$ cat config.mk
export PLATFORM = ihp-sg13g2
export DESIGN_NAME = result_bcd_converter_flat
export DESIGN_NICKNAME = d
export VERILOG_FILES = /design/src/rtl/calc_pkg.sv /design/src/rtl/result_bcd_if.sv /design/src/rtl/bcd_add3.sv /design/src/rtl/result_bcd_converter.sv /design/src/flat_wrapper.sv
export SDC_FILE = /design/constraint.sdc
export NUM_CORES = 1
export LEC_CHECK = 0
export BUFFER_PORTS_ARGS = -buffer_cell sg13g2_buf_2
export CORE_MARGIN = 20
export CORE_UTILIZATION = 23
export DETAILED_ROUTE_END_ITERATION = 10
export MAX_ROUTING_LAYER = Metal4
export PLACE_DENSITY = 0.37
export SYNTH_ARGS = -nofsm -noshare
export SYNTH_HDL_FRONTEND = slang
export SYNTH_SLANG_ARGS = --single-unit
$ cat constraint.sdc
create_clock -name clk -period 1.14 [get_ports clk]
set_input_delay 0.228 -clock clk [delete_from_list [all_inputs] [get_ports clk]]
set_output_delay 0.228 -clock clk [all_outputs]
set_load 0.05 [all_outputs]
$ cat src/rtl/calc_pkg.sv
// calc_pkg: shared calculator widths and result converter state encoding
package calc_pkg;
  localparam int OPERAND_W  = 8;
  localparam int RESULT_W   = 16;
  localparam int BCD_DIGITS = 5;
  typedef enum logic [1:0] {
    IDLE   = 2'b00,
    SHIFT  = 2'b01,
    FINISH = 2'b10
  } conv_state_t;
endpackage

$ cat src/rtl/result_bcd_if.sv
// result_bcd_if: ALU result in, BCD display data out, start/busy/done handshake
interface result_bcd_if import calc_pkg::*; #(parameter int WIDTH = RESULT_W, parameter int DIGITS = BCD_DIGITS);
  logic                  start;
  logic [WIDTH-1:0]      RESULT;
  logic                  NEG;
  logic                  busy;
  logic                  done;
  logic [4*DIGITS-1:0]   bcd;
  logic                  sign;
  logic [DIGITS-1:0]     blank;
  modport master (output start, RESULT, NEG, input busy, done, bcd, sign, blank);
  modport slave (input start, RESULT, NEG, output busy, done, bcd, sign, blank);
endinterface

$ cat src/rtl/bcd_add3.sv
// bcd_add3: double-dabble digit correction, adds 3 to nibbles of 5 or more
module bcd_add3 (
  input  logic [3:0] din,
  output logic [3:0] dout
);
  assign dout = (din >= 4'd5) ? din + 4'd3 : din;
endmodule

$ cat src/rtl/result_bcd_converter.sv
// result_bcd_converter: iterative double-dabble of signed-magnitude ALU result to display BCD
module result_bcd_converter import calc_pkg::*; #(
  parameter int WIDTH  = RESULT_W,
  parameter int DIGITS = BCD_DIGITS
) (
  input logic         clk,
  input logic         reset,
  result_bcd_if.slave bus
);
  localparam int CW = $clog2(WIDTH);
  conv_state_t         state;
  logic [WIDTH-1:0]    bin;
  logic [4*DIGITS-1:0] scratch;
  logic [4*DIGITS-1:0] adj;
  logic [CW-1:0]       cnt;
  logic                neg_q;
  logic                nz_q;
  logic [DIGITS-1:0]   blank_n;
  for (genvar d = 0; d < DIGITS; d++) begin : g_add3
    bcd_add3 u_add3 (.din(scratch[4*d +: 4]), .dout(adj[4*d +: 4]));
  end
  // a digit blanks only if it and every more significant digit are zero; ones digit always shows
  always_comb begin
    blank_n = '0;
    blank_n[DIGITS-1] = scratch[4*(DIGITS-1) +: 4] == 4'd0;
    for (int i = DIGITS - 2; i >= 1; i--)
      blank_n[i] = blank_n[i+1] && (scratch[4*i +: 4] == 4'd0);
    blank_n[0] = 1'b0;
  end
  always_ff @(posedge clk) begin
    if (reset) begin
      state     <= IDLE;
      bin       <= '0;
      scratch   <= '0;
      cnt       <= '0;
      neg_q     <= 1'b0;
      nz_q      <= 1'b0;
      bus.busy  <= 1'b0;
      bus.done  <= 1'b0;
      bus.bcd   <= '0;
      bus.sign  <= 1'b0;
      bus.blank <= '0;
    end else begin
      bus.done <= 1'b0;
      case (state)
        IDLE: if (bus.start) begin
          bin      <= bus.RESULT;
          neg_q    <= bus.NEG;
          nz_q     <= bus.RESULT != '0;
          scratch  <= '0;
          cnt      <= '0;
          bus.busy <= 1'b1;
          state    <= SHIFT;
        end
        SHIFT: begin
          {scratch, bin} <= {adj, bin} << 1;
          cnt            <= cnt + CW'(1);
          if (cnt == CW'(WIDTH - 1)) state <= FINISH;
        end
        FINISH: begin
          bus.bcd   <= scratch;
          bus.sign  <= neg_q && nz_q;
          bus.blank <= blank_n;
          bus.done  <= 1'b1;
          bus.busy  <= 1'b0;
          state     <= IDLE;
        end
        default: state <= IDLE;
      endcase
    end
  end
endmodule

$ cat src/flat_wrapper.sv
// flat-port wrapper written by rule: the top's interface ports become plain ports
module result_bcd_converter_flat import calc_pkg::*;
#(
  parameter int WIDTH  = RESULT_W,
  parameter int DIGITS = BCD_DIGITS
)
  (clk, reset, bus_start, bus_RESULT, bus_NEG, bus_busy, bus_done, bus_bcd, bus_sign, bus_blank);
  result_bcd_if #(.WIDTH(WIDTH), .DIGITS(DIGITS)) bus_i ();
  input logic clk;
  input logic reset;
  input wire logic [$bits(bus_i.start)-1:0] bus_start;
  input wire logic [$bits(bus_i.RESULT)-1:0] bus_RESULT;
  input wire logic [$bits(bus_i.NEG)-1:0] bus_NEG;
  output wire logic [$bits(bus_i.busy)-1:0] bus_busy;
  output wire logic [$bits(bus_i.done)-1:0] bus_done;
  output wire logic [$bits(bus_i.bcd)-1:0] bus_bcd;
  output wire logic [$bits(bus_i.sign)-1:0] bus_sign;
  output wire logic [$bits(bus_i.blank)-1:0] bus_blank;
  assign bus_i.start = bus_start;
  assign bus_i.RESULT = bus_RESULT;
  assign bus_i.NEG = bus_NEG;
  assign bus_busy = bus_i.busy;
  assign bus_done = bus_i.done;
  assign bus_bcd = bus_i.bcd;
  assign bus_sign = bus_i.sign;
  assign bus_blank = bus_i.blank;
  result_bcd_converter #(.WIDTH(WIDTH), .DIGITS(DIGITS)) u_core (.clk(clk), .reset(reset), .bus(bus_i));
endmodule
$ cat ihp-sg13g2_excerpts/config.mk
# Some lines of ihp-sg13g2/config.mk
# The design's config.mk overrides what is set with ?=.
export DONT_USE_CELLS += \
sg13g2_lgcp_1 \
sg13g2_sighold \
sg13g2_slgcp_1 \
sg13g2_dfrbp_2
export CORE_MARGIN ?= 17.5
export PLACE_DENSITY ?= 0.65
export MIN_ROUTING_LAYER    ?= Metal2
export MAX_ROUTING_LAYER    ?= Metal5
$ cat ihp-sg13g2_excerpts/tech.lef
# Some lines of ihp-sg13g2/lef/sg13g2_tech.lef
LAYER Metal1
  TYPE ROUTING ;
  DIRECTION HORIZONTAL ;
  PITCH 0.42 ;
  WIDTH 0.16 ;
END Metal1
LAYER Metal2
  TYPE ROUTING ;
  DIRECTION VERTICAL ;
  PITCH 0.48 ;
  WIDTH 0.20 ;
END Metal2
LAYER Metal3
  TYPE ROUTING ;
  DIRECTION HORIZONTAL ;
  PITCH 0.42 ;
  WIDTH 0.20 ;
END Metal3
LAYER Metal4
  TYPE ROUTING ;
  DIRECTION VERTICAL ;
  PITCH 0.48 ;
  WIDTH 0.20 ;
END Metal4
LAYER Metal5
  TYPE ROUTING ;
  DIRECTION HORIZONTAL ;
  PITCH 0.42 ;
  WIDTH 0.20 ;
END Metal5
# Some lines of ihp-sg13g2/lef/sg13g2_stdcell.lef
SITE CoreSite
  CLASS CORE ;
  SIZE 0.48 BY 3.78 ;
END CoreSite
$ cat ihp-sg13g2_excerpts/setRC.tcl
# Some lines of ihp-sg13g2/setRC.tcl
# Resistance in kohm and capacitance in pF, per um of wire. Final timing uses extracted values instead.
set_layer_rc -layer Metal2 -resistance 2.53519E-03 -capacitance 1.69121E-04
set_layer_rc -layer Metal3 -resistance 1.54329E-03 -capacitance 1.82832E-04
set_layer_rc -layer Metal4 -resistance 6.31424E-04 -capacitance 1.66454E-04
set_layer_rc -layer Metal5 -resistance 6.84051E-04 -capacitance 8.57431E-05
set_wire_rc -signal -resistance 2.07259E-03 -capacitance 1.73072E-04
set_wire_rc -clock -resistance 2.48603E-03 -capacitance 1.44812E-04
$ cat ihp-sg13g2_excerpts/cells.lib
/* Parts of the Liberty data used for synthesis and timing (excerpt, values as in the source). It
   holds, for a selection of cell families, the type with the most instances after synthesis of run
   1. Some cells of the worst setup path after synthesis of run 1 are included. Delay tables are
   given for some arcs of that path. Where several tables fit an arc's edges, the slowest sets its
   delay; tables that set no delay on this path are left out. Everything else is left out. */
/* ihp-sg13g2/lib/sg13g2_stdcell_typ_1p20V_25C.lib */
library (sg13g2_stdcell_typ_1p20V_25C) {
  delay_model : table_lookup;
  capacitive_load_unit (1,pf);
  leakage_power_unit : "1pW";
  time_unit : "1ns";
  voltage_unit : "1V";
  input_threshold_pct_fall : 50;
  input_threshold_pct_rise : 50;
  nom_temperature : 25;
  nom_voltage : 1.2;
  output_threshold_pct_fall : 50;
  output_threshold_pct_rise : 50;
  slew_lower_threshold_pct_fall : 20;
  slew_lower_threshold_pct_rise : 20;
  slew_upper_threshold_pct_fall : 80;
  slew_upper_threshold_pct_rise : 80;
  operating_conditions (sg13g2_stdcell_typ_1p20V_25C) {
    process : 1;
    temperature : 25;
    voltage : 1.2;
  }
  lu_table_template (TIMING_DELAY_7x7ds1) {
    variable_1 : input_net_transition;
    variable_2 : total_output_net_capacitance;
  }
  cell (sg13g2_a21o_1) {
    area : 12.7008;
    pin (X) {
      direction : "output";
      function : "((A1*A2)+B1)";
      max_capacitance : 0.3;
      timing () {
        related_pin : "A1";
        timing_sense : positive_unate;
        timing_type : combinational;
        when : "!B1";
        cell_rise (TIMING_DELAY_7x7ds1) {
          index_1 ("0.0186, 0.0966, 0.174, 0.3294, 0.6408, 1.263, 2.5074");
          index_2 ("0.001, 0.0234, 0.039, 0.0648, 0.108, 0.18, 0.3");
          values ( \
            "0.0807687, 0.15146, 0.195473, 0.267231, 0.386899, 0.586296, 0.918436", \
            "0.116643, 0.187459, 0.231451, 0.303439, 0.423359, 0.623019, 0.954578", \
            "0.142067, 0.214006, 0.258032, 0.330026, 0.450148, 0.649615, 0.981533", \
            "0.179515, 0.252822, 0.297045, 0.368987, 0.488854, 0.688005, 1.02054", \
            "0.23237, 0.310828, 0.354629, 0.426105, 0.545922, 0.745166, 1.07728", \
            "0.304206, 0.395567, 0.439475, 0.510596, 0.629839, 0.829268, 1.1608", \
            "0.396364, 0.507762, 0.554141, 0.625639, 0.74573, 0.944857, 1.27636" \
          );
        }
      }
    }
    pin (A1) {
      direction : "input";
      capacitance : 0.00271758;
    }
    pin (A2) {
      direction : "input";
      capacitance : 0.00280734;
    }
    pin (B1) {
      direction : "input";
      capacitance : 0.00263163;
    }
  }
  cell (sg13g2_a22oi_1) {
    area : 10.8486;
    cell_leakage_power : 138.865;
    pin (Y) {
      direction : "output";
      function : "!((A1*A2)+(B1*B2))";
      max_capacitance : 0.3;
    }
    pin (A1) {
      direction : "input";
      capacitance : 0.00310361;
    }
    pin (A2) {
      direction : "input";
      capacitance : 0.00309569;
    }
    pin (B1) {
      direction : "input";
      capacitance : 0.00303787;
    }
    pin (B2) {
      direction : "input";
      capacitance : 0.00301539;
    }
  }
  cell (sg13g2_dfrbpq_1) {
    area : 48.9888;
    cell_leakage_power : 510.516;
    pin (Q) {
      direction : "output";
      function : "IQ";
      max_capacitance : 0.3;
      timing () {
        related_pin : "CLK";
        timing_sense : non_unate;
        timing_type : rising_edge;
        cell_rise (TIMING_DELAY_7x7ds1) {
          index_1 ("0.0186, 0.0966, 0.174, 0.3294, 0.6408, 1.263, 2.5074");
          index_2 ("0.001, 0.0234, 0.039, 0.0648, 0.108, 0.18, 0.3");
          values ( \
            "0.156312, 0.221556, 0.264872, 0.336742, 0.456284, 0.655461, 0.98727", \
            "0.193883, 0.259702, 0.303134, 0.374646, 0.494267, 0.693571, 1.02603", \
            "0.219552, 0.28525, 0.328671, 0.400172, 0.519756, 0.718981, 1.05283", \
            "0.258003, 0.323679, 0.367198, 0.438686, 0.558207, 0.75734, 1.0894", \
            "0.313349, 0.378983, 0.422406, 0.494019, 0.613563, 0.812697, 1.14462", \
            "0.389671, 0.455303, 0.498808, 0.570266, 0.689911, 0.889149, 1.22102", \
            "0.492522, 0.55849, 0.601935, 0.673454, 0.793027, 0.992345, 1.32417" \
          );
        }
      }
    }
    pin (CLK) {
      direction : "input";
      capacitance : 0.00276968;
    }
    pin (D) {
      direction : "input";
      capacitance : 0.00141962;
    }
    pin (RESET_B) {
      direction : "input";
      capacitance : 0.00508666;
    }
    ff (IQ,IQN) {
      clear : "RESET_B'";
      clocked_on : "CLK";
      next_state : "D";
    }
  }
  cell (sg13g2_inv_1) {
    area : 5.4432;
    cell_leakage_power : 63.0032;
    pin (Y) {
      direction : "output";
      function : "!(A)";
      max_capacitance : 0.3;
    }
    pin (A) {
      direction : "input";
      capacitance : 0.00286745;
    }
  }
  cell (sg13g2_nor2b_2) {
    area : 12.7008;
    pin (Y) {
      direction : "output";
      function : "!(A+!B_N)";
      max_capacitance : 0.6;
      timing () {
        related_pin : "B_N";
        timing_sense : positive_unate;
        timing_type : combinational;
        cell_rise (TIMING_DELAY_7x7ds1) {
          index_1 ("0.0186, 0.0966, 0.174, 0.3294, 0.6408, 1.263, 2.5074");
          index_2 ("0.001, 0.0468, 0.078, 0.1296, 0.216, 0.36, 0.6");
          values ( \
            "0.0785573, 0.213982, 0.30378, 0.452294, 0.700361, 1.11411, 1.80351", \
            "0.116584, 0.252127, 0.34221, 0.490906, 0.739416, 1.15316, 1.84362", \
            "0.14183, 0.278166, 0.368214, 0.51686, 0.765546, 1.17908, 1.86885", \
            "0.178896, 0.316831, 0.406917, 0.555457, 0.803968, 1.21797, 1.90772", \
            "0.230183, 0.372619, 0.462722, 0.611102, 0.859727, 1.27363, 1.96328", \
            "0.299348, 0.451771, 0.541562, 0.690273, 0.938432, 1.35275, 2.04218", \
            "0.39223, 0.563752, 0.653312, 0.801278, 1.05065, 1.46385, 2.15312" \
          );
        }
      }
    }
    pin (A) {
      direction : "input";
      capacitance : 0.00567165;
    }
    pin (B_N) {
      direction : "input";
      capacitance : 0.00268047;
    }
  }
  cell (sg13g2_o21ai_1) {
    area : 9.072;
    cell_leakage_power : 126.64;
    pin (Y) {
      direction : "output";
      function : "!((A1+A2)*B1)";
      max_capacitance : 0.3;
    }
    pin (A1) {
      direction : "input";
      capacitance : 0.00337155;
    }
    pin (A2) {
      direction : "input";
      capacitance : 0.0033406;
    }
    pin (B1) {
      direction : "input";
      capacitance : 0.00320963;
    }
  }
}
## Yosys cells after proc, flatten, opt, wreduce, memory -nomap -nowiden

Index checks and enable logic that the tools add are counted.
Widths: inputs -> output; s select.

| cells by class | value |
|---|---|
| add/sub/neg operators | 6 |
| $lt $le $gt $ge | 5 |
| equality and inequality tests | 5 |
| muxes and demuxes | 17 |
| reductions and logical operators | 16 |

Operators by type and width:

| cell | number |
|---|---|
| $pmux 20 s2 | 1 |
| $pmux 16 s2 | 1 |
| $ge 4x3->1 const B | 5 |
| $mux 20 | 1 |
| $mux 4 | 5 |
| $add 4x2->4 const B | 4 |
| $logic_not 4->1 | 4 |
| $mux 16 | 1 |
| $reduce_bool 16->1 | 1 |
| $pmux 4 s2 | 1 |
| $reduce_and 2->1 | 4 |
| $add 4x1->4 const B | 1 |
| $eq 4x4->1 const B | 1 |
| $logic_and 1x1->1 | 4 |
| $mux 2 | 2 |
| $pmux 2 s2 | 1 |
| $reduce_bool 2->1 | 2 |
| $add 3x2->3 const B | 1 |
| $mux 3 | 1 |
| $eq 2x1->1 const B | 1 |
| $eq 2x2->1 const B | 1 |
| $logic_not 2->1 | 1 |
| $mux 1 | 2 |
| $ne 2x1->1 const B | 1 |
| 2 further kinds | 2 |

| storage, ports and cells | value |
|---|---|
| register bits after elaboration | 71 |
| input port bits | 20 |
| output and inout bits | 28 |
| word-level logic and storage cells | 60 |

## Depth between registers and ports, before layout

Gate-level depths: netlist of run 1.

| depth | value |
|---|---|
| word-level depth | 4 |
| mapped depth | 7 |
| gate-level depth less buffers | 4 |

## Cells and area by module

A second synthesis of run 1 with hierarchy kept.

| second synthesis, totals | value |
|---|---|
| cell total of the unflattened synthesis | 362 |
| area, all modules | 6469.1 um2 |

By module, submodules not included:

| module | instances | cells each | area an instance (um2) | seq. area each (um2) |
|---|---|---|---|---|
| result_bcd_converter | 1 | 297 | 5752.6 | 3478.2 |
| bcd_add3 | 5 | 13 | 143.3 | 0.0 |

## Least setup slack after synthesis of run 1

Ideal clock, no wire load.

| timing | value |
|---|---|
| kind | register -> register |
| start point | register u_core.state[1] |
| end point | register u_core.bus.blank[1] (netlist name) |
| library setup time | 0.117 ns |
| arrival | 0.790 ns |
| required time | 1.023 ns |
| path slack | 0.233 ns |
| cell stages (with the launch flop) | 5 |
| buffers on the path | 0 |
| clock period less this slack | 0.907 ns |
| cell sequence | dfrbpq_1 -> nor2b_2 -> nand4_1 -> nor3_2 -> a21o_1 |

| on the way | value |
|---|---|
| word-level cells in the longest chain between the ends | 1 |

RTL lines:

| element | RTL line | RTL |
|---|---|---|
| start: declaration | result_bcd_converter.sv:11 | `conv_state_t state;` |
| start signal: assignment | result_bcd_converter.sv:32 | `state <= IDLE;` |
| start signal: assignment | result_bcd_converter.sv:53 | `state <= SHIFT;` |
| start signal: assignment | result_bcd_converter.sv:58 | `if (cnt == CW'(WIDTH - 1)) state <= FINISH;` |
| $eq 2x2->1 | result_bcd_converter.sv:45 | `case (state)` |

No other way between the ends.
A chain may end at the register's enable or synchronous reset.

## Worst setup path after layout of run 1

| timing | value |
|---|---|
| start point | register u_core.state[0] |
| end point | register u_core.scratch[7] |

| on the way | value |
|---|---|
| word-level cells in the longest chain between the ends | 3 |
| elaborated cells between the ends (all ways) | 6 |
| those cells by class | eq/ne (2); mux (1); reduce/logical (3) |

RTL lines:

| element | RTL line | RTL |
|---|---|---|
| $eq 2x1->1 or $logic_not 2->1 (tied branches) | result_bcd_converter.sv:45 |  |
| $reduce_bool 2->1 (no source line) or $ne 2x2->1 (tied branches) | - |  |
| $reduce_and 2->1 (no source line) | - |  |
| end signal: assignment | result_bcd_converter.sv:56 | `{scratch, bin} <= {adj, bin} << 1;` |
| end: declaration | result_bcd_converter.sv:13 | `logic [4*DIGITS-1:0] scratch;` |

Several ways; a longest one is shown, not always the timed one.

## Use of the excerpt's cells after synthesis of run 1

Cells by type:

| cell type | number | area (um2) |
|---|---|---|
| dfrbpq_1 | 71 | 3478.2 |
| a22oi_1 | 41 | 444.8 |
| inv_1 | 37 | 201.4 |
| o21ai_1 | 32 | 290.3 |
| a21o_1 | 2 | 25.4 |
| nor2b_2 | 1 | 12.7 |
| other types (26) | 147 | 1515.0 |
| all cells | 331 | 5967.8 |

## Worst setup path after synthesis of run 1, arc by arc

Ideal clock, no wire load.

| start of the path | value |
|---|---|
| kind | register -> register |
| launch clock arrival | 0.0000 ns |

Arcs:

| cell type | pins | edge in and out | input slew (ns) | fanout | load (pF) | cell delay (ns) |
|---|---|---|---|---|---|---|
| dfrbpq_1 | CLK->Q | rise->rise | 0.0000 | 7 | 0.0204 | 0.2037 |
| nor2b_2 | B_N->Y | rise->rise | 0.0916 | 5 | 0.0168 | 0.1609 |
| nand4_1 | B->Y | rise->fall | 0.0926 | 3 | 0.0120 | 0.1856 |
| nor3_2 | A->Y | fall->rise | 0.1690 | 2 | 0.0054 | 0.1293 |
| a21o_1 | A1->X | rise->rise | 0.0802 | 1 | 0.0014 | 0.1104 |

| at the end point | value |
|---|---|
| arrival | 0.7900 ns |
| required time | 1.0232 ns |
| path slack | 0.2332 ns |

==> results of run 1 <==
cells in the final DEF, fill, tap and decap left out:
cell type and count:
dfrbpq_1 71, tiehi 71, buf_2 53, inv_1 46, a22oi_1 41, o21ai_1 32, nand2_1 30, buf_1 24
nor2_1 22, a21oi_1 17, mux2_1 16, buf_16 16, nor4_1 8, or2_1 6, and2_1 5, nand2b_1 4
xor2_1 4, nand3_1 3, nor3_1 2, and4_1 2, nor2_2 2, nand4_1 2, a21o_1 2, nor2b_1 1
a21oi_2 1, and3_1 1, nor2b_2 1, or3_1 1, nor3_2 1, xnor2_1 1, tielo 1, buf_8 1
buf_4 1
final cells by class:
type,count,area [um^2],area share (%)
multi-input combinational,205,2080,26.8
inverter,37,201,2.60
tie,72,523,6.75
clock inverter,9,49.0,0.632
sequential,71,3480,44.9
timing repair buffer,78,670,8.64
clock buffer,17,749,9.67
registers in the layout (all words and copies together) (netlist names):
name              cells
u_core.state          2
u_core.scratch       20
u_core.bus.bcd       20
u_core.bus.done       1
u_core.cnt            4
u_core.bus.blank      4
u_core.bus.sign       1
u_core.bin           16
u_core.neg_q          1
u_core.bus.busy       1
u_core.nz_q           1
through the flow:
stage | total power [W] | hold WS [ns]
detailed placement | 0.00374 | 0.287
global route | 0.00695 | 0.125
CTS | 0.00680 | 0.124
floorplan | 0.00367 | 0.271
finish | 0.00672 | 0.121
global placement | 0.00374 | 0.279
cells by family (layout without fill, tap and decap cells):
group / after synthesis / count (layout) / synth area share (%)
other: 2 / 72 / 0.243
AND/OR/NAND/NOR: 91 / 91 / 13.1
flip-flops: 71 / 71 / 58.3
multiplexers: 16 / 16 / 4.86
XOR/XNOR: 5 / 5 / 1.22
buffers and inverters: 53 / 141 / 6.72
AO/OA/AOI/OAI: 93 / 93 / 15.6
worst paths after layout:
check | endpoint | slack, ns
worst min-delay path | u_core.neg_q$_SDFFE_PP0P_ | 0.12
worst max register to register | u_core.scratch[7]$_SDFFE_PP0P_ | 0.12
worst min register to register | u_core.bus.sign$_SDFFE_PP0P_ | 0.29
worst max-delay path | u_core.scratch[7]$_SDFFE_PP0P_ | 0.12
worst max-delay path: stages, from the launching register on:
cell and delay (ns):
dfrbpq_1 0.22, or2_1 0.18, a21oi_2 0.16, buf_1 0.19, o21ai_1 0.10, o21ai_1 0.04
metal layers:
layer,track usage [%],vias up
Metal1,-,1446
Metal5,-,-
Metal3,7.31,8
Metal2,9.04,1115
Metal4,0,0
power breakdown:
part	internal [W]	switching, W
Combinational	0.0000987	0.000146
Sequential	0.00344	0.0000225
Clock	0.00212	0.000892
repair_timing:
action | CTS | global route
endpoints found under the hold margin | 0 | 0
gates resized for setup | 0 | 2
setup endpoints to repair | 0 | 4
hold buffers | 0 | 0
==> impl_metrics.py, run 1 <==
metrics = {
    "sta": {
        "finalSetupTns_ns": 0,
        "finalSetupViolCount": 0,
        "worst_clock_skew_ns": 0.00368,
        "fin_ws_ns": 0.119,
        "worst_pin_slew_ns": 0.246,
        "slew_viol_final": 0,
        "hold_viol": 0,
        "fanout_violations": 1,
        "clock.fmax_mhz": 980,
        "timing.final.crit_share_pct": 89.5,
        "min_period_ns": 1.02,
        "grt_setup_unrepaired": "false",
        "relSlewSlack_pct": 90.2,
    },
    "floorplanning": {
        "die_width_um": 201,
        "ios": 48,
        "taps": 0,
        "die_y_um": 201,
        "dieArea_mm2": 0.0404,
        "start_util_pct": 24.0,
        "rows": 41,
        "core_mm2": 0.0249,
    },
    "global_route": {
        "grt_max_degree": 17,
        "antenna_found_initial": 0,
        "grt_pass1_wl_um": 17800,
        "gr-total-overflow": 0,
        "grt_pass1_vias": 2734,
        "grt_use_total_pct": 5.61,
    },
    "clock_network": {
        "cts_buffers": 17,
        "htreeDepth": 4,
        "cts-root-buf": "buf_8",
        "postCtsSetupBuffers": 0,
        "clk_path_buf_depth": 2,
        "clock_sinks": 71,
        "cts.clk_slew.worst_paths_ns": 0.03,
        "clk_latency_ns": 0.30,
        "cts_tree": "done",
    },
    "detailed_routing": {
        "drt-total-wl_um": 11600,
        "via_per_inst": 5.25,
        "antenna_left": 0,
        "dr_wl_metal4_um": 23,
        "wl_metal2_um": 5890,
        "dr.pass1.iters": 5,
        "remaining_drc_errors": 0,
        "num_vias": 2569,
        "drt_iter0_drc": 76,
        "wl_per_cell_um": 23.7,
        "top_layer": "Metal4",
        "metal3_wirelength_um": 5670,
    },
    "placement": {
        "place_area_mm2": 0.00694,
        "gp_congestion": 0.621,
        "dp_cells": 463,
        "post-place-ws_ns": 0.0447,
        "io_buffers": 46,
        "hpwlAfterDp_um": 8870,
    },
    "synthesis": {
        "synthTopCellsByArea": "dfrbpq_1, a22oi_1, mux2_1, o21ai_1, nand2_1",
        "synth_top_area_share_pct": 58.3,
        "netlist_area_mm2": 0.00597,
        "synth_common_cells": "dfrbpq_1, a22oi_1, inv_1",
        "syn_area_per_cell_um2": 18.0,
        "synth-seq-cells": 71,
        "synthCells": 331,
        "yosys.area.top_type": "dfrbpq_1",
        "yosysMostFrequentCell": "dfrbpq_1",
        "ys_types": 32,
        "synth-seq-area-share_pct": 58.3,
        "ys_warn_count": 1,
        "ys.flop_type": "dfrbpq_1",
    },
    "layout": {
        "fin_cells": 489,
        "antenna_cells": 0,
        "drive_above_1_share_pct": 15.5,
        "nNetsFinal": 502,
        "syn_to_final_growth_pct": 29.8,
        "final_util_pct": 31.1,
        "n_fill_cell": 1695,
        "postLayoutCellArea_mm2": 0.00775,
    },
    "setup_path": {
        "r2r_cells": 5,
        "startpoint": "u_core.state[0]$_SDFFE_PP0P_",
        "path_class": "reg2reg",
        "arrival_ns": 1.19,
        "r2r_start": "u_core.state[0]$_SDFFE_PP0P_",
        "critPathMaxFanout": 6,
        "cp-end-kind": "flip-flop",
        "setup.worst_path.start_class": "flip-flop",
        "required_ns": 1.31,
    },
    "flow_run": {
        "drv_cap": 0,
    },
    "worst_hold_path": {
        "hold_depth": 3,
        "min_path_type": "in2reg",
        "hp-start": "bus_NEG",
    },
    "outcome": {
        "violations": "max-fanout violations",
        "status": "finished with violations",
    },
    "power_and_ir_drop": {
        "leakage_nw": 1100,
        "power_density_mw_per_mm2": 868,
        "peakVddDrop_uv": 23400,
    },
}
(Power assumes the default switching activity.)
==> run 2: changes to the inputs <==
--- a/config.mk
+++ b/config.mk
@@ -13,4 +13,5 @@
 export PLACE_DENSITY = 0.37
 export SYNTH_ARGS = -nofsm -noshare
 export SYNTH_HDL_FRONTEND = slang
+export SYNTH_HIERARCHICAL = 1
 export SYNTH_SLANG_ARGS = --single-unit
==> run 2 against run 1 <==
Against the previous run: the run still ends with max-fanout violations unresolved; design area up 7.6%; worst setup slack better by 0.019 ns; non-clock buffer count up 11; critical path depth unchanged; clock power about the same; critical path type unchanged; critical endpoint is now u_core/bus.bcd[2]$_SDFFE_PP0P_; highest routed layer unchanged.
==> impl_metrics.py, run 2 <==
metrics = {
    "synthesis": {
        "synthCells": 360,
        "syn_area_per_cell_um2": 17.9,
        "ys_warn_count": 9,
        "netlist_area_mm2": 0.00645,
    },
    "power_and_ir_drop": {
        "peakVddDrop_uv": 5820,
        "power.total_w": 0.00679,
        "leakage_nw": 1220,
        "power_density_mw_per_mm2": 814,
    },
    "sta": {
        "clock.fmax_mhz": 998,
        "slew_viol_final": 0,
        "fanout_violations": 1,
        "worst_pin_slew_ns": 0.229,
        "min_period_ns": 1.00,
        "finalSetupTns_ns": 0,
        "timing.hold.ws_ns": 0.106,
        "timing.final.crit_share_pct": 87.9,
        "hold_viol": 0,
        "worst_clock_skew_ns": 0.0116,
        "grt_setup_unrepaired": "false",
        "relSlewSlack_pct": 90.9,
        "finalSetupViolCount": 0,
    },
    "setup_path": {
        "setup.worst_path.start_class": "flip-flop",
        "required_ns": 1.32,
        "cp-end-kind": "flip-flop",
        "path_class": "reg2reg",
        "critPathMaxFanout": 7,
        "arrival_ns": 1.18,
    },
    "layout": {
        "seq_area_mm2": 0.00348,
        "antenna_cells": 0,
        "final_cell_mix": "dfrbpq_1, tiehi, buf_2",
        "nNetsFinal": 540,
        "fin_cells": 527,
        "postLayoutCellArea_mm2": 0.00834,
        "multi_input_area_mm2": 0.00257,
        "reg_top3": "u_core/bus.bcd (20), u_core/scratch (20), u_core/bin (16)",
        "n_fill_cell": 1834,
        "drive_above_1_share_pct": 18.2,
        "syn_to_final_growth_pct": 29.3,
    },
    "global_route": {
        "grt_use_metal4_pct": 0,
        "grt_use_total_pct": 5.90,
        "grt_pass1_vias": 3081,
        "metal3_usage_pct": 7.26,
        "gr-total-overflow": 0,
        "top_usage_layer": "Metal2",
        "grt_max_degree": 17,
        "antenna_found_initial": 0,
        "use_metal2_pct": 10.0,
        "grt_pass1_wl_um": 20100,
    },
    "clock_network": {
        "cts-root-buf": "buf_8",
        "cts_tree": "done",
        "htreeDepth": 4,
        "clk_path_buf_depth": 2,
        "clk_latency_ns": 0.30,
        "cts_buffers": 17,
        "clock_sinks": 71,
        "cts.clk_slew.worst_paths_ns": 0.03,
        "cts_hold_buf": 0,
    },
    "floorplanning": {
        "rows": 43,
        "start_util_pct": 23.7,
        "dieArea_mm2": 0.0430,
        "ios": 48,
        "die_width_um": 207,
        "die_y_um": 207,
        "taps": 0,
        "core_mm2": 0.0272,
    },
    "detailed_routing": {
        "drt_iter0_drc": 127,
        "antenna_left": 0,
        "dr.pass1.iters": 4,
        "num_vias": 2744,
        "via_per_inst": 5.21,
        "drt-total-wl_um": 12600,
        "wl_per_cell_um": 23.9,
        "remaining_drc_errors": 0,
    },
    "placement": {
        "dp_cells": 501,
        "place_area_mm2": 0.00753,
        "io_buffers": 46,
        "gp_congestion": 0.611,
        "hpwlAfterDp_um": 9640,
    },
    "flow_run": {
        "drv_cap": 0,
    },
    "outcome": {
        "violations": "max-fanout violations",
        "status": "finished with violations",
    },
    "worst_hold_path": {
        "min_path_type": "in2reg",
    },
}
## run 2: area by class of cell
class	instances	area share [%]
clock buffers	17	8.99
clock inverters	9	0.588
inverters	28	1.83
multi-input cells	241	30.8
flip-flops and latches	71	41.7
tie cells	72	6.27
repair buffers	89	9.80
## run 2: path summary, 6_finish.rpt
kind	from	endpoint	slack (ns)	cells past startpoint
setup / recovery	u_core/state[0]$_SDFFE_PP0P_	u_core/bus.bcd[2]$_SDFFE_PP0P_	0.14	5
hold / removal	bus_NEG	u_core/neg_q$_SDFFE_PP0P_	0.11	3
setup reg to reg	u_core/state[0]$_SDFFE_PP0P_	u_core/bus.bcd[2]$_SDFFE_PP0P_	0.14	5
hold reg to reg	u_core/bus.sign$_SDFFE_PP0P_	u_core/bus.sign$_SDFFE_PP0P_	0.28	2
## run 2: repair_timing
action                                  CTS  global route
endpoints found under the setup margin    0             4
resized for setup                         0             2
setup buffers                             0             0
## run 2: metal layers
metal / part of all wire [%] / vias up / routed length (um)
Metal1: - / 1534 / -
Metal2: 52 / 1201 / 6580
Metal3: 48 / 9 / 6000
Metal4: 0.19 / 0 / 24
Metal5: 0 / - / 0
## run 2: stage by stage
stage / util, % / setup slack (ns)
finish: 30.7 / 0.138
global placement: 27.7 / 0.0676
detailed placement: 27.7 / 0.0466
global route: 30.7 / 0.00404
floorplan: - / 0.295
CTS: 30.7 / 0.0964
## run 2: worst max-delay path, stage by stage, from the launching register on
cell	delay, ns
dfrbpq_1	0.24
nand2b_2	0.15
and2_1	0.19
buf_2	0.17
a22oi_1	0.09
inv_1	0.04
## run 2: report_power, final
group | internal (W) | switching [W]
Sequential | 0.00345 | 0.0000256
Combinational | 0.000129 | 0.000163
Clock | 0.00212 | 0.000897
==> run 3: changes to the inputs <==
--- a/config.mk
+++ b/config.mk
@@ -7,10 +7,10 @@
 export LEC_CHECK = 0
 export BUFFER_PORTS_ARGS = -buffer_cell sg13g2_buf_2
 export CORE_MARGIN = 20
-export CORE_UTILIZATION = 23
+export CORE_UTILIZATION = 58
 export DETAILED_ROUTE_END_ITERATION = 10
 export MAX_ROUTING_LAYER = Metal4
-export PLACE_DENSITY = 0.37
+export PLACE_DENSITY = 0.8
 export SYNTH_ARGS = -nofsm -noshare
 export SYNTH_HDL_FRONTEND = slang
 export SYNTH_HIERARCHICAL = 1
==> run 3 against run 2 <==
Against the previous run: the flow still finishes with violations (max-fanout violations); worst hold slack worse by 0.028 ns; wire length down 13%; sequential power about the same; via count is 0.11% lower; sequential share of layout area is 2.6 points higher; first-iteration DRC count decreased by 0.79%; register-to-register slack lost 0.03 ns; non-clock buffer count is 8 lower; power down 19%; count of clock-buffer cells in the layout unchanged; die area fell by 51%.
==> impl_metrics.py, run 3 (synthesis results as in run 2) <==
metrics = {
    "floorplanning": {
        "ios": 48,
        "rows": 27,
        "die_width_um": 145,
        "die_y_um": 145,
        "start_util_pct": 60.1,
        "core_mm2": 0.0107,
        "taps": 0,
        "dieArea_mm2": 0.0211,
    },
    "placement": {
        "post-place-ws_ns": 0.0647,
        "gp_congestion": 0.619,
        "io_buffers": 46,
        "hpwlAfterDp_um": 8350,
    },
    "global_route": {
        "gr-total-overflow": 0,
        "antenna_found_initial": 0,
        "use_metal2_pct": 19.8,
        "grt_max_degree": 17,
        "metal3_usage_pct": 11.1,
        "grt_use_total_pct": 10.4,
        "top_usage_layer": "Metal2",
        "grt_pass1_wl_um": 18000,
        "grt_pass1_vias": 2876,
        "grt_use_metal4_pct": 0,
    },
    "layout": {
        "seq_area_mm2": 0.00348,
        "antenna_cells": 0,
        "reg_top3": "u_core/bus.bcd (20), u_core/scratch (20), u_core/bin (16)",
        "drive_above_1_share_pct": 16.2,
        "multi_input_area_mm2": 0.00257,
        "final_cell_mix": "dfrbpq_1, tiehi, nor2_1",
        "syn_to_final_growth_pct": 21.6,
        "nNetsFinal": 532,
        "final_util_pct": 73.1,
        "n_fill_cell": 495,
    },
    "sta": {
        "finalSetupViolCount": 0,
        "timing.final.crit_share_pct": 90.5,
        "finalSetupTns_ns": 0,
        "worst_clock_skew_ns": 0.00432,
        "min_period_ns": 1.03,
        "clock.fmax_mhz": 970,
        "grt_setup_unrepaired": "false",
        "fanout_violations": 1,
        "fin_ws_ns": 0.109,
        "hold_viol": 0,
        "slew_viol_final": 0,
        "worst_pin_slew_ns": 0.241,
        "relSlewSlack_pct": 90.4,
    },
    "outcome": {
        "violations": "max-fanout violations",
        "status": "finished with violations",
    },
    "detailed_routing": {
        "drt_iter0_drc": 126,
        "metal3_wirelength_um": 4550,
        "num_vias": 2741,
        "wl_metal2_um": 6140,
        "dr_wl_metal4_um": 311,
        "via_per_inst": 5.28,
        "wl_per_cell_um": 21.2,
        "dr.pass1.iters": 4,
        "drt-total-wl_um": 11000,
        "remaining_drc_errors": 0,
        "antenna_left": 0,
    },
    "power_and_ir_drop": {
        "power_density_mw_per_mm2": 700,
        "peakVddDrop_uv": 5950,
        "leakage_nw": 224,
    },
    "clock_network": {
        "clock_sinks": 71,
        "cts_tree": "done",
        "cts_buffers": 17,
        "postCtsSetupBuffers": 0,
        "clk_latency_ns": 0.33,
        "cts.clk_slew.worst_paths_ns": 0.03,
        "cts-root-buf": "buf_4",
        "clk_path_buf_depth": 2,
        "htreeDepth": 4,
    },
    "setup_path": {
        "critPathMaxFanout": 6,
        "arrival_ns": 1.24,
        "cp-end-kind": "flip-flop",
        "path_class": "reg2reg",
        "required_ns": 1.35,
        "setup.worst_path.start_class": "flip-flop",
    },
    "flow_run": {
        "drv_cap": 0,
    },
    "worst_hold_path": {
        "min_path_type": "in2reg",
    },
}
==> run 3: cell count changes in the layout (fill, tap and decap cells not counted) <==
| cell | previous run | this run |
|---|---|---|
| buf_16 | 16 | 0 |
| buf_8 | 5 | 16 |
| buf_2 | 58 | 50 |
| buf_1 | 27 | 31 |
| buf_4 | 0 | 1 |
==> run 3: metal layers <==
metal   vias to the layer above  part of all wire [%]
Metal1                     1513                     -
Metal3                       44                    41
Metal5                        -                     0
Metal2                     1184                    56
Metal4                        0                   2.8
==> run 3: path summary, 6_finish.rpt <==
check	from	end	slack, ns	cells after the start
worst max-delay path	u_core/state[0]$_SDFFE_PP0P_	u_core/bus.bcd[2]$_SDFFE_PP0P_	0.11	5
worst min-delay path	bus_NEG	u_core/neg_q$_SDFFE_PP0P_	0.08	3
worst max register to register	u_core/state[0]$_SDFFE_PP0P_	u_core/bus.bcd[2]$_SDFFE_PP0P_	0.11	5
worst min register to register	u_core/bus.sign$_SDFFE_PP0P_	u_core/bus.sign$_SDFFE_PP0P_	0.28	2
==> run 3: where the power goes <==
part / switching (W) / total, W / internal [W]
Sequential: 0.0000258 / 0.00347 / 0.00345
Combinational: 0.000156 / 0.000265 / 0.000109
Clock: 0.000672 / 0.00175 / 0.00108
Total: 0.000854 / 0.00549 / 0.00463
==> run 3: metrics by stage <==
step / cell area (um^2) / total power [W] / std cells / hold slack, ns
2_1_floorplan: 6950 / 0.00371 / 430 / 0.272
3_5_place_dp: 7400 / 0.00376 / 493 / 0.279
6_report: 7840 / 0.00549 / 519 / 0.0782
3_3_place_gp: 7400 / 0.00375 / 493 / 0.272
5_1_grt: 7840 / 0.00567 / 519 / 0.0767
4_1_cts: 7840 / 0.00552 / 519 / 0.0658
==> run 3: critical path, cell delays in order (launching register included) <==
cell and delay [ns]:
dfrbpq_1 0.24, nand2b_2 0.14, and2_1 0.19, buf_1 0.18
a22oi_1 0.11, inv_1 0.05
==> run 3: final cells by class <==
| cell class | count | share of cell area (%) |
|---|---|---|
| Timing Repair Buffer | 81 | 8.66 |
| Multi-Input combinational cell | 241 | 32.7 |
| Clock inverter | 9 | 0.625 |
| Tie cell | 72 | 6.67 |
| Inverter | 28 | 1.94 |
| Sequential cell | 71 | 44.4 |
| Clock buffer | 17 | 5.00 |
==> run 3: timing repair <==
item	4_1_cts	5_1_grt
gates resized for setup	0	2
setup endpoints to repair	0	1
hold endpoints to repair	0	0
hold buffers	0	0
